==> config.mk <==
export PLATFORM = ihp-sg13g2
export DESIGN_NAME = pixel_write_queue_flat
export DESIGN_NICKNAME = d
export VERILOG_FILES = /design/src/rtl/pixel_write_queue_pkg.sv /design/src/rtl/pixel_write_queue_if.sv /design/src/rtl/pixel_write_queue_fifo.sv /design/src/rtl/pixel_write_queue.sv /design/src/flat_wrapper.sv
export SDC_FILE = /design/constraint.sdc
export NUM_CORES = 1
export LEC_CHECK = 0
export BUFFER_PORTS_ARGS = -buffer_cell sg13g2_buf_2
export CAP_MARGIN = 0
export CORE_ASPECT_RATIO = 0.9
export CORE_MARGIN = 24
export CORE_UTILIZATION = 50
export DETAILED_ROUTE_END_ITERATION = 8
export MAX_ROUTING_LAYER = Metal4
export PLACE_DENSITY = 0.69
export SYNTH_ARGS = -nofsm -noshare
export SYNTH_HDL_FRONTEND = slang
export SYNTH_SLANG_ARGS = --single-unit
export TNS_END_PERCENT = 10
==> constraint.sdc <==
create_clock -name clk -period 2.7 [get_ports clk]
set_clock_uncertainty 0.2 [all_clocks]
set_input_delay 0.135 -clock clk [delete_from_list [all_inputs] [get_ports clk]]
set_output_delay 0.135 -clock clk [all_outputs]
set_load 0.05 [all_outputs]
==> src/rtl/pixel_write_queue_pkg.sv <==
// Shared screen geometry, request record and state encoding for the pixel write queue.
// Also provides the frame-buffer address helper used by the drain side.
package pixel_write_queue_pkg;

  localparam int SCREEN_W = 320;
  localparam int SCREEN_H = 240;
  localparam int FB_AW    = 17;
  localparam int COLOR_W  = 12;
  localparam int XW       = 9;
  localparam int YW       = 8;

  typedef enum logic [1:0] {
    S_IDLE  = 2'd0,
    S_ROM   = 2'd1,
    S_WRITE = 2'd2
  } state_t;

  typedef struct packed {
    logic [XW-1:0]      x;
    logic [YW-1:0]      y;
    logic [COLOR_W-1:0] c;
    logic               bg;
  } pixel_req_t;

  localparam int REQ_W = $bits(pixel_req_t);

  // y*320 + x without a multiplier; the largest result (76799) fits in 17 bits.
  function automatic logic [FB_AW-1:0] fb_addr_of(input logic [XW-1:0] x,
                                                   input logic [YW-1:0] y);
    logic [FB_AW-1:0] yw;
    yw = FB_AW'(y);
    return (yw << 8) + (yw << 6) + FB_AW'(x);
  endfunction

endpackage

==> src/rtl/pixel_write_queue_if.sv <==
// Plot-request, background-ROM and frame-buffer signals of the pixel write queue.
// The queue itself uses the slave view; whoever drives requests and models the memories uses master.
interface pixel_write_queue_if;
  import pixel_write_queue_pkg::*;

  logic [XW-1:0]      x;
  logic [YW-1:0]      y;
  logic [COLOR_W-1:0] c;
  logic               bg;
  logic               plot;
  logic               plot_ready;
  logic [FB_AW-1:0]   rom_addr;
  logic [COLOR_W-1:0] rom_data;
  logic [FB_AW-1:0]   fb_addr;
  logic [COLOR_W-1:0] fb_data;
  logic               fb_we;
  logic               fb_busy;
  logic               idle;
  logic               overflow;

  modport slave (
    input  x, y, c, bg, plot, rom_data, fb_busy,
    output plot_ready, rom_addr, fb_addr, fb_data, fb_we, idle, overflow
  );

  modport master (
    output x, y, c, bg, plot, rom_data, fb_busy,
    input  plot_ready, rom_addr, fb_addr, fb_data, fb_we, idle, overflow
  );

endinterface

==> src/rtl/pixel_write_queue_fifo.sv <==
// Synchronous FIFO holding accepted plot requests; the head entry is read straight from
// flop storage so the drain FSM can act on it in the same cycle it pops.
module plot_fifo #(
  parameter int DEPTH = 8,
  parameter int W     = 30
) (
  input  logic                   clk,
  input  logic                   reset,
  input  logic                   push,
  input  logic [W-1:0]           din,
  input  logic                   pop,
  output logic [W-1:0]           dout,
  output logic                   full,
  output logic                   empty,
  output logic [$clog2(DEPTH):0] count
);

  localparam int AW = $clog2(DEPTH);

  logic [W-1:0]  mem [DEPTH];
  logic [AW-1:0] wr_ptr;
  logic [AW-1:0] rd_ptr;
  logic [AW:0]   cnt;
  logic          push_ok;
  logic          pop_ok;

  assign full    = (cnt == (AW+1)'(DEPTH));
  assign empty   = (cnt == '0);
  assign push_ok = push && !full;
  assign pop_ok  = pop && !empty;
  assign count   = cnt;
  assign dout    = mem[rd_ptr];

  // NOTE: state updates use <= so every flop samples the pre-edge values of its peers.
  always_ff @(posedge clk) begin
    if (reset) begin
      wr_ptr <= '0;
      rd_ptr <= '0;
      cnt    <= '0;
    end else begin
      if (push_ok) wr_ptr <= wr_ptr + 1'b1;
      if (pop_ok)  rd_ptr <= rd_ptr + 1'b1;
      cnt <= cnt + (AW+1)'(push_ok) - (AW+1)'(pop_ok);
    end
  end

  // NOTE: storage is deliberately not reset; the pointers and count alone define which entries are live.
  always_ff @(posedge clk) begin
    if (push_ok) mem[wr_ptr] <= din;
  end

endmodule

==> src/rtl/pixel_write_queue.sv <==
// Buffers plot requests and drains them into the 320x240 frame buffer, substituting the
// background ROM pixel for bg requests so erased sprites restore the board image.
module pixel_write_queue
  import pixel_write_queue_pkg::*;
#(
  parameter int DEPTH   = 8,
  parameter int ROM_LAT = 2
) (
  input logic               clk,
  input logic               reset,
  pixel_write_queue_if.slave bus
);

  localparam int CNT_W = $clog2(DEPTH) + 1;
  localparam int LAT_W = $clog2(ROM_LAT + 1);

  state_t             state;
  logic [LAT_W-1:0]   rom_cnt;
  logic               fb_we_q;
  logic [FB_AW-1:0]   fb_addr_q;
  logic [COLOR_W-1:0] fb_data_q;
  logic [FB_AW-1:0]   rom_addr_q;
  logic               overflow_q;

  pixel_req_t         in_req;
  pixel_req_t         head;
  logic [REQ_W-1:0]   head_bits;
  logic [FB_AW-1:0]   head_addr;
  logic               in_range;
  logic               push;
  logic               pop;
  logic               full;
  logic               empty;
  logic [CNT_W-1:0]   count;

  assign in_req    = '{x: bus.x, y: bus.y, c: bus.c, bg: bus.bg};
  assign in_range  = (bus.x < XW'(SCREEN_W)) && (bus.y < YW'(SCREEN_H));
  assign push      = bus.plot && in_range;
  assign head      = pixel_req_t'(head_bits);
  assign head_addr = fb_addr_of(head.x, head.y);

  // A new entry may leave the FIFO only when no write is pending or the pending one completes now.
  assign pop = !empty && ((state == S_IDLE) || (state == S_WRITE && !bus.fb_busy));

  plot_fifo #(
    .DEPTH (DEPTH),
    .W     (REQ_W)
  ) u_fifo (
    .clk   (clk),
    .reset (reset),
    .push  (push),
    .din   (in_req),
    .pop   (pop),
    .dout  (head_bits),
    .full  (full),
    .empty (empty),
    .count (count)
  );

  always_ff @(posedge clk) begin
    if (reset) begin
      state      <= S_IDLE;
      rom_cnt    <= '0;
      fb_we_q    <= 1'b0;
      fb_addr_q  <= '0;
      fb_data_q  <= '0;
      rom_addr_q <= '0;
      overflow_q <= 1'b0;
    end else begin
      if (bus.plot && full) overflow_q <= 1'b1;

      if (pop) begin
        if (head.bg) begin
          state      <= S_ROM;
          fb_we_q    <= 1'b0;
          rom_addr_q <= head_addr;
          rom_cnt    <= LAT_W'(ROM_LAT);
        end else begin
          state     <= S_WRITE;
          fb_we_q   <= 1'b1;
          fb_addr_q <= head_addr;
          fb_data_q <= head.c;
        end
      end else begin
        unique case (state)
          S_IDLE: ;
          S_ROM: begin
            if (rom_cnt == '0) begin
              state     <= S_WRITE;
              fb_we_q   <= 1'b1;
              fb_addr_q <= rom_addr_q;
              fb_data_q <= bus.rom_data;
            end else begin
              rom_cnt <= rom_cnt - 1'b1;
            end
          end
          S_WRITE: begin
            if (!bus.fb_busy) begin
              state   <= S_IDLE;
              fb_we_q <= 1'b0;
            end
          end
          default: begin
            state   <= S_IDLE;
            fb_we_q <= 1'b0;
          end
        endcase
      end
    end
  end

  assign bus.plot_ready = (count != CNT_W'(DEPTH));
  assign bus.idle       = (count == '0) && (state == S_IDLE);
  assign bus.fb_we      = fb_we_q;
  assign bus.fb_addr    = fb_addr_q;
  assign bus.fb_data    = fb_data_q;
  assign bus.rom_addr   = rom_addr_q;
  assign bus.overflow   = overflow_q;

endmodule

==> src/flat_wrapper.sv <==
// flat-port wrapper written by rule: the top's interface ports become plain ports
module pixel_write_queue_flat import pixel_write_queue_pkg::*;
#(
  parameter int DEPTH   = 8,
  parameter int ROM_LAT = 2
)
  (clk, reset, bus_x, bus_y, bus_c, bus_bg, bus_plot, bus_rom_data, bus_fb_busy, bus_plot_ready, bus_rom_addr, bus_fb_addr, bus_fb_data, bus_fb_we, bus_idle, bus_overflow);
  pixel_write_queue_if bus_i ();
  input logic clk;
  input logic reset;
  input wire logic [$bits(bus_i.x)-1:0] bus_x;
  input wire logic [$bits(bus_i.y)-1:0] bus_y;
  input wire logic [$bits(bus_i.c)-1:0] bus_c;
  input wire logic [$bits(bus_i.bg)-1:0] bus_bg;
  input wire logic [$bits(bus_i.plot)-1:0] bus_plot;
  input wire logic [$bits(bus_i.rom_data)-1:0] bus_rom_data;
  input wire logic [$bits(bus_i.fb_busy)-1:0] bus_fb_busy;
  output wire logic [$bits(bus_i.plot_ready)-1:0] bus_plot_ready;
  output wire logic [$bits(bus_i.rom_addr)-1:0] bus_rom_addr;
  output wire logic [$bits(bus_i.fb_addr)-1:0] bus_fb_addr;
  output wire logic [$bits(bus_i.fb_data)-1:0] bus_fb_data;
  output wire logic [$bits(bus_i.fb_we)-1:0] bus_fb_we;
  output wire logic [$bits(bus_i.idle)-1:0] bus_idle;
  output wire logic [$bits(bus_i.overflow)-1:0] bus_overflow;
  assign bus_i.x = bus_x;
  assign bus_i.y = bus_y;
  assign bus_i.c = bus_c;
  assign bus_i.bg = bus_bg;
  assign bus_i.plot = bus_plot;
  assign bus_i.rom_data = bus_rom_data;
  assign bus_i.fb_busy = bus_fb_busy;
  assign bus_plot_ready = bus_i.plot_ready;
  assign bus_rom_addr = bus_i.rom_addr;
  assign bus_fb_addr = bus_i.fb_addr;
  assign bus_fb_data = bus_i.fb_data;
  assign bus_fb_we = bus_i.fb_we;
  assign bus_idle = bus_i.idle;
  assign bus_overflow = bus_i.overflow;
  pixel_write_queue #(.DEPTH(DEPTH), .ROM_LAT(ROM_LAT)) u_core (.clk(clk), .reset(reset), .bus(bus_i));
endmodule
Word level (Yosys, flattened, before mapping)
Memory sizes are Yosys's and may differ from the RTL's. A register that Yosys moved wholly into a read port is not among the register bits. Index checks and enable logic that the tools add are counted.

Add/sub/neg operators: 7. Magnitude comparators: 2. Equality and inequality tests: 10. Multiplexer cells: 26. Reductions and logical operators: 21.

Operator list (count): 17-bit 2-to-1 mux (4); 12-bit 2-to-1 mux (4); 16-bit by 14-bit adder with 17-bit output (1); 17-bit by 9-bit adder with 17-bit output (1); 2-bit 2-to-1 mux (8); 9-bit less-than comparator, second input constant (1); 3-bit AND reduction (3); 1-bit logical AND (8); 8-bit less-than comparator, second input constant (1); 3-bit by 1-bit adder with 3-bit output, second input constant (2); 1-bit 2-to-1 mux (6); 3-bit 2-to-1 mux (2); 2-bit != test, second input constant (3); 2-bit one-hot mux with 3 select lines (1); 4-bit by 1-bit adder with 4-bit output (1); 4-bit == test, second input constant (1); 2-bit zero test (2); 4-bit zero test (1); 4-bit != test, second input constant (1); 2-bit nonzero test (2); 4-bit by 1-bit subtractor with 4-bit output (1); 1-bit zero test (3); 3-bit by 2-bit != test with 1-bit output, second input constant (1); 3-bit != test, second input constant (1); other kinds (7) (7).

Flip-flop bits (word level): 62. Bits in writable memories: 240. Input bits: 46. Output and inout port bits: 50. Word-level logic and storage cells: 77. Memories: 1.

Memories: u_core.u_fifo.mem (depth 8, width 30, rd ports 1, clocked after Yosys merged registers in 1, write ports 1, line pixel_write_queue_fifo.sv:20) `logic [W-1:0] mem [DEPTH];`.

Longest topological paths before layout
Gate-level depths: netlist of run 1.

Depth in word-level cells: 7. Depth in mapped cells: 14. Gate-level depth less buffers: 9.

Modules after synthesis
A second synthesis of run 1 with hierarchy kept.

Cell total of the unflattened synthesis: 1113. Area total of the unflattened synthesis: 27043.5 µm².

Modules (own cells, without submodules): plot_fifo (times used 1, cells each 732, area an instance 21393.6 µm², sequential area each 12394.2 µm²); pixel_write_queue (times used 1, cells each 381, area an instance 5649.9 µm², sequential area each 2498.4 µm²).

Worst setup path after synthesis of run 1
Ideal clock, no wire load.

Path kind: register -> register. Start: register (tool-made name). End: register u_core.fb_addr_q[10] (netlist: u_core.bus.fb_addr[10]). Library setup time: 0.139 ns. Arrival: 1.677 ns. Data required time: 2.361 ns. Slack: 0.685 ns. Cell stages (with the launch flop): 14. Path buffers: 4. Period minus slack after synthesis: 2.015 ns. Cell sequence: dfrbpq_1 -> buf_16 -> buf_16 -> mux4_1 -> mux2_1 -> buf_8 -> xnor2_1 -> and4_1 -> buf_2 -> nor3_1 -> nor4_1 -> xnor2_1 -> nand2_1 -> a221oi_1.

RTL lines: end signal, assigned (line pixel_write_queue.sv:81) `fb_addr_q <= head_addr;`; end signal, assigned (line pixel_write_queue.sv:91) `fb_addr_q <= rom_addr_q;`; end, declared (line pixel_write_queue.sv:20) `logic [FB_AW-1:0] fb_addr_q;`.

==> metrics, run 1 <==
worst-case vdd ir drop 0.00934 V; f_max 407 MHz; IO buf count 95; fraction of final layout cells sized beyond drive strength 1 9.81%; leakage power 1.48 uW; detailed-route wire length per cell 29.5 um; post-cts gate resize count 0; type of the setup path with the least slack reg -> reg; pre-CTS setup slack 0.257 ns; Antenna Diode Count 0; via-per-instance ratio 5.79; first-pass GRT wire length 74200 um; placer's final routability congestion estimate 0.676; growth of design area from synthesis to finish 20.9%; NumNets Final 1677; pins over their slew limit 0; count of endpoints failing setup in the final report 0; Die Outline Area 77900 um2; final setup TNS 0 ns; clock root buffer sg13g2_buf_8; fraction of power consumed by sequential logic 47.3%; number of distinct library cells after synthesis 32; first drt pass iteration count 4; gate count after technology mapping 1146; initial antenna violation count 0; non-filler cells in the finished layout 1631; setup repair bufs after CTS 0; Clock power frac 22.3%; capturing element type of the critical path flop; Fin Hold WS 0.0282 ns; cell count after placement 1540; Period Utilization, post-route 91.0%; type of element launching the critical path flop; pin count of the biggest net entering global routing 9; Crit path arrival time 2.42 ns; CTS sink cnt 304; GRT Resource Usage Total 11.1%; synthesized area 26700 um2; commonest cells after routing, fill and taps aside sg13g2_dfrbpq_1, sg13g2_tiehi, sg13g2_mux2_1; vias in the first global route 10500; residual overflow from global routing 0; synthesized flop and latch total 304; logic gate share of total power 30.4%; per-instance average area after synthesis 23.3 um2; clock tree from TritonCTS done; number of top-level pins 96; Die Height 267 um; Cell Int Power 12000 uW; least setup slack across all paths after layout 0.244 ns; row count 57; switching portion of total power 27.1%; hold-fix buffers at CTS 42; PD cells 512 nW/um2; data required time of the worst path 2.67 ns; total routed wirelength 48100 um; Slew headroom 83.0%; pins over their fanout limit 0; NetSw 4490 uW; H-tree lvl count 3; unrepaired setup endpoints after global routing no; TAP cells 0; die extent in x 291 um; Post-DRT Antenna Nets 0; Core ar. 52400 um2; fraction of the yosys area taken by sequential cells 55.8%; maximum count of clock buffers along a single path 3; total of max-cap violations 0; initial cell density of the core 50.9%; clock latency reported for the late side of the worst-skew pair 0.31 ns; outcome complete, no violations; number of warnings issued by yosys 1; final worst path period need 2.46 ns; highest net fanout along the worst path 8; vias post-DR 9451; slew at the pin closest to its max-slew limit 0.427 ns; number of buffers inserted during clock tree synthesis 47; number of violations reported at the end of detailed-routing iteration 0 379; total half-perimeter wirelength after legalization and detailed placement 35900 um; DRC violations left 0; endpoints failing hold 0; clock-pin transition on the worst setup and hold timing paths 0.03 ns; kind of path behind the tightest hold check in -> reg
==> area by class of cell <==
class,instances,area [um2]
Sequential cell,304,14900
Inverter,18,98.0
Timing Repair Buffer,255,2470
Tie cell,304,2210
Fill cell,2475,20200
Multi-Input combinational cell,701,10600
Clock buffer,49,2030
==> metrics by stage <==
| stage | util (%) | total power [uW] | instance area, um2 |
|---|---|---|---|
| floorplan | - | 11600 | 28900 |
| detailed placement | 56.4 | 12900 | 29600 |
| global route | 61.5 | 17300 | 32300 |
| global placement | 56.4 | 12800 | 29600 |
| CTS | 61.5 | 16600 | 32300 |
| finish | 61.5 | 16500 | 32300 |
==> critical path: stages (launching register included) <==
cell	delay, ns
sg13g2_dfrbpq_1	0.28
sg13g2_buf_4	0.21
sg13g2_buf_4	0.18
sg13g2_mux4_1	0.26
sg13g2_mux2_1	0.18
sg13g2_buf_1	0.16
sg13g2_xnor2_1	0.19
sg13g2_a221oi_1	0.10
sg13g2_a221oi_1	0.17
sg13g2_xnor2_1	0.17
sg13g2_nand2_1	0.08
sg13g2_a221oi_1	0.14
==> metal layers <==
metal / wire length, um / global-route usage [%]
Metal2: 24000 / 17.8
Metal3: 23700 / 14.6
Metal4: 448 / 0.0218
Metal5: 0 / -
==> sequential cells by signal, indices dropped and copies added, names as in the netlist, 2 cells and up, named ones only <==
register,count
u_core.u_fifo.mem,240
u_core.bus.fb_addr,17
u_core.bus.rom_addr,17
u_core.bus.fb_data,12
u_core.u_fifo.count,4
u_core.u_fifo.rd_ptr,3
u_core.u_fifo.wr_ptr,3
u_core.rom_cnt,2
==> cells in the mapped netlist <==
cell / number / area, um2
sg13g2_nor4_1: 4 / 43.5
sg13g2_nand3_1: 14 / 127
sg13g2_dfrbpq_1: 304 / 14900
sg13g2_nand3b_1: 1 / 12.7
sg13g2_or2_1: 7 / 63.5
sg13g2_o21ai_1: 29 / 263
sg13g2_buf_16: 2 / 90.7
sg13g2_mux2_1: 273 / 4950
sg13g2_nor2_1: 115 / 835
sg13g2_mux4_1: 60 / 2290
sg13g2_nand4_1: 5 / 54.4
sg13g2_nor3_1: 39 / 354
sg13g2_inv_1: 18 / 98.0
sg13g2_nor2b_1: 7 / 63.5
sg13g2_tiehi: 1 / 7.26
sg13g2_a21o_1: 3 / 38.1
sg13g2_xnor2_1: 20 / 290
sg13g2_nand2b_1: 7 / 63.5
sg13g2_a221oi_1: 8 / 116
sg13g2_buf_2: 13 / 118
sg13g2_buf_1: 98 / 711
sg13g2_or4_1: 1 / 14.5
sg13g2_or3_1: 1 / 12.7
sg13g2_and4_1: 4 / 58.1
sg13g2_a22oi_1: 3 / 32.5
sg13g2_nand2_1: 32 / 232
sg13g2_buf_8: 6 / 142
sg13g2_and3_1: 1 / 12.7
sg13g2_a21oi_1: 49 / 445
sg13g2_buf_4: 3 / 43.5
sg13g2_and2_1: 10 / 90.7
sg13g2_xor2_1: 8 / 116
==> power by group through the flow <==
stage / Combinational [uW] / Sequential, uW / Clock [uW]
finish: 5030 / 7830 / 3680
global route: 5530 / 7900 / 3880
CTS: 5050 / 7830 / 3710
detailed placement: 4980 / 7880 / 0
global placement: 4890 / 7870 / 0
floorplan: 3550 / 8090 / 0
==> final timing paths <==
path	start	endpoint	slack, ns	cells past startpoint
setup / recovery	flop	u_core.bus.fb_addr[12]	0.24	11
hold / removal	bus_y[7]	u_core.u_fifo.mem[5][20]	0.03	3
setup reg to reg	flop	u_core.bus.fb_addr[12]	0.24	11
hold reg to reg	u_core.bus.overflow	u_core.bus.overflow	0.09	2
==> cell families after synthesis <==
group           Yosys count  share of synthesized area, %
compound gates           92                          3.35
simple gates            248                          7.64
other cells               1                        0.0272
xor+xnor                 28                          1.52
mux                     333                          27.1
flops                   304                          55.8
buf+inv                 140                          4.51
Note: power is estimated with default switching activity, not from simulation.
==> run 2, diff against run 1 <==
Settings changed: CORE_UTILIZATION 50 to 40, PLACE_DENSITY 0.69 to 0.57.
==> metrics, run 2 (synthesized netlist as in run 1, its figures left out) <==
data required time of the worst path 2.69 ns; clock-pin transition on the worst setup and hold timing paths 0.03 ns; first-pass GRT wire length 74600 um; via-per-instance ratio 5.74; cell count after placement 1546; logic gate share of total power 30.5%; Crit path arrival time 2.50 ns; footprint of the flip-flops and latches 14900 um2; clock latency reported for the late side of the worst-skew pair 0.32 ns; Antenna Diode Count 0; slew at the pin closest to its max-slew limit 0.583 ns; total half-perimeter wirelength after legalization and detailed placement 36500 um; Period Utilization, post-route 92.8%; outcome complete, no violations; unrepaired setup endpoints after global routing no; H-tree lvl count 3; number of buffers inserted during clock tree synthesis 47; worst hold path endpoint u_core.u_fifo.mem[3][27]; DRC violations left 0; clock tree from TritonCTS done; total routed wirelength 49400 um; residual overflow from global routing 0; Min-Delay Startpoint bus_x[6]; endpoints failing hold 0; IO buf count 95; NumNets Final 1686; pin count of the biggest net entering global routing 9; NetSw 4550 uW; worst-case vdd ir drop 0.0113 V; fillers 3610; clock root buffer sg13g2_buf_8; switching portion of total power 27.4%; pins over their fanout limit 0; type of the setup path with the least slack reg -> reg; Cell Int Power 12100 uW; CTS sink cnt 304; Slew headroom 76.7%; placer's final routability congestion estimate 0.588; vias post-DR 9407; final setup TNS 0 ns; die extent in x 320 um; Post-DRT Antenna Nets 0; total of max-cap violations 0; type of element launching the critical path flop; count of endpoints failing setup in the final report 0; number of cells on the worst reg-to-reg path 11; Fin Hold WS 0.0191 ns; Core ar. 65800 um2; row count 64; register containing the most flip-flops in the final layout u_core.u_fifo.mem; vias in the first global route 10300; Reg2Reg Setup Slack 0.20 ns; Reg-to-Reg End u_core.bus.fb_we; initial antenna violation count 0; post-cts gate resize count 0; multi-input gate area in the final layout 10600 um2; Clock power frac 22.4%; fraction of power consumed by sequential logic 47.1%; max reg flops 240; number of cells traversed by the worst hold path 3; initial cell density of the core 40.5%; leakage power 2.30 uW; detailed-route wire length per cell 30.1 um; commonest cells after routing, fill and taps aside sg13g2_dfrbpq_1, sg13g2_tiehi, sg13g2_mux2_1; non-filler cells in the finished layout 1640; final worst path period need 2.50 ns; maximum count of clock buffers along a single path 3; Die Height 293 um; final design utilization 49.2%; number of violations reported at the end of detailed-routing iteration 0 329; capturing element type of the critical path flop; kind of path behind the tightest hold check in -> reg; fraction of final layout cells sized beyond drive strength 1 10.4%; TAP cells 0; highest net fanout along the worst path 8; f_max 399 MHz; pins over their slew limit 0; Die Outline Area 93800 um2; PD cells 513 nW/um2; number of top-level pins 96; growth of design area from synthesis to finish 21.4%; GRT Resource Usage Total 9.46%; first drt pass iteration count 5
## run 2: critical path, cell delays in order, from the launching register on
cell and delay (ns):
sg13g2_dfrbpq_1 0.20, sg13g2_buf_8 0.11, sg13g2_buf_1 0.18, sg13g2_buf_2 0.23, sg13g2_mux4_1 0.28, sg13g2_mux2_1 0.16, sg13g2_and2_1 0.10, sg13g2_or2_1 0.12
sg13g2_buf_1 0.20, sg13g2_buf_1 0.16, sg13g2_a21oi_1 0.07, sg13g2_dlygate4sd3_1 0.37
## run 2: power groups by stage
stage | sequential, uW | clock, uW | combinational [uW]
after floorplan | 8090 | 0 | 3550
after global placement | 7890 | 0 | 5030
after detailed placement | 7890 | 0 | 5060
after CTS | 7840 | 3760 | 5130
after global routing | 7920 | 3930 | 5620
final | 7830 | 3720 | 5070
## run 2: what timing repair did
item                                   CTS  global route
hold buffers                            45             0
setup buffers                            0             0
endpoints found under the hold margin  245             0
## run 2: layout make-up
class / count / share of cell area, %
inverters: 18 / 0.302
clock buffers: 49 / 6.26
tie cells: 304 / 6.81
multi-input cells: 701 / 32.7
repair buffers: 264 / 8.01
flip-flops and latches: 304 / 46.0
## run 2: stage by stage
step | instance area, um2 | worst slack, ns | power [uW]
5_1_grt | 32400 | 0.0389 | 17500
3_3_place_gp | 29600 | 0.333 | 12900
6_report | 32400 | 0.196 | 16600
2_1_floorplan | 28900 | 0.685 | 11600
4_1_cts | 32400 | 0.185 | 16700
3_5_place_dp | 29600 | 0.297 | 12900
## run 2: how the worst max path moves through the flow
| stage | start | endpoint | slack [ns] | cells past startpoint |
|---|---|---|---|---|
| final | flop | u_core.bus.fb_we | 0.20 | 11 |
| after global routing | flop | u_core.bus.fb_we | 0.04 | 11 |
| after CTS | flop | u_core.bus.fb_we | 0.19 | 11 |
| after detailed placement | flop | u_core.bus.fb_addr[12] | 0.30 | 11 |
| after global placement | flop | u_core.bus.fb_addr[12] | 0.33 | 11 |
| after floorplan | flop | u_core.bus.fb_addr[10] | 0.68 | 13 |
## run 2: per-layer routing
metal   vias up  global-route usage, %  wire length [um]
Metal1     5043                      -                 -
Metal2     4267                   16.4             26200
Metal3       97                   11.4             22500
Metal4        0                      0               662
Metal5        -                      -                 0
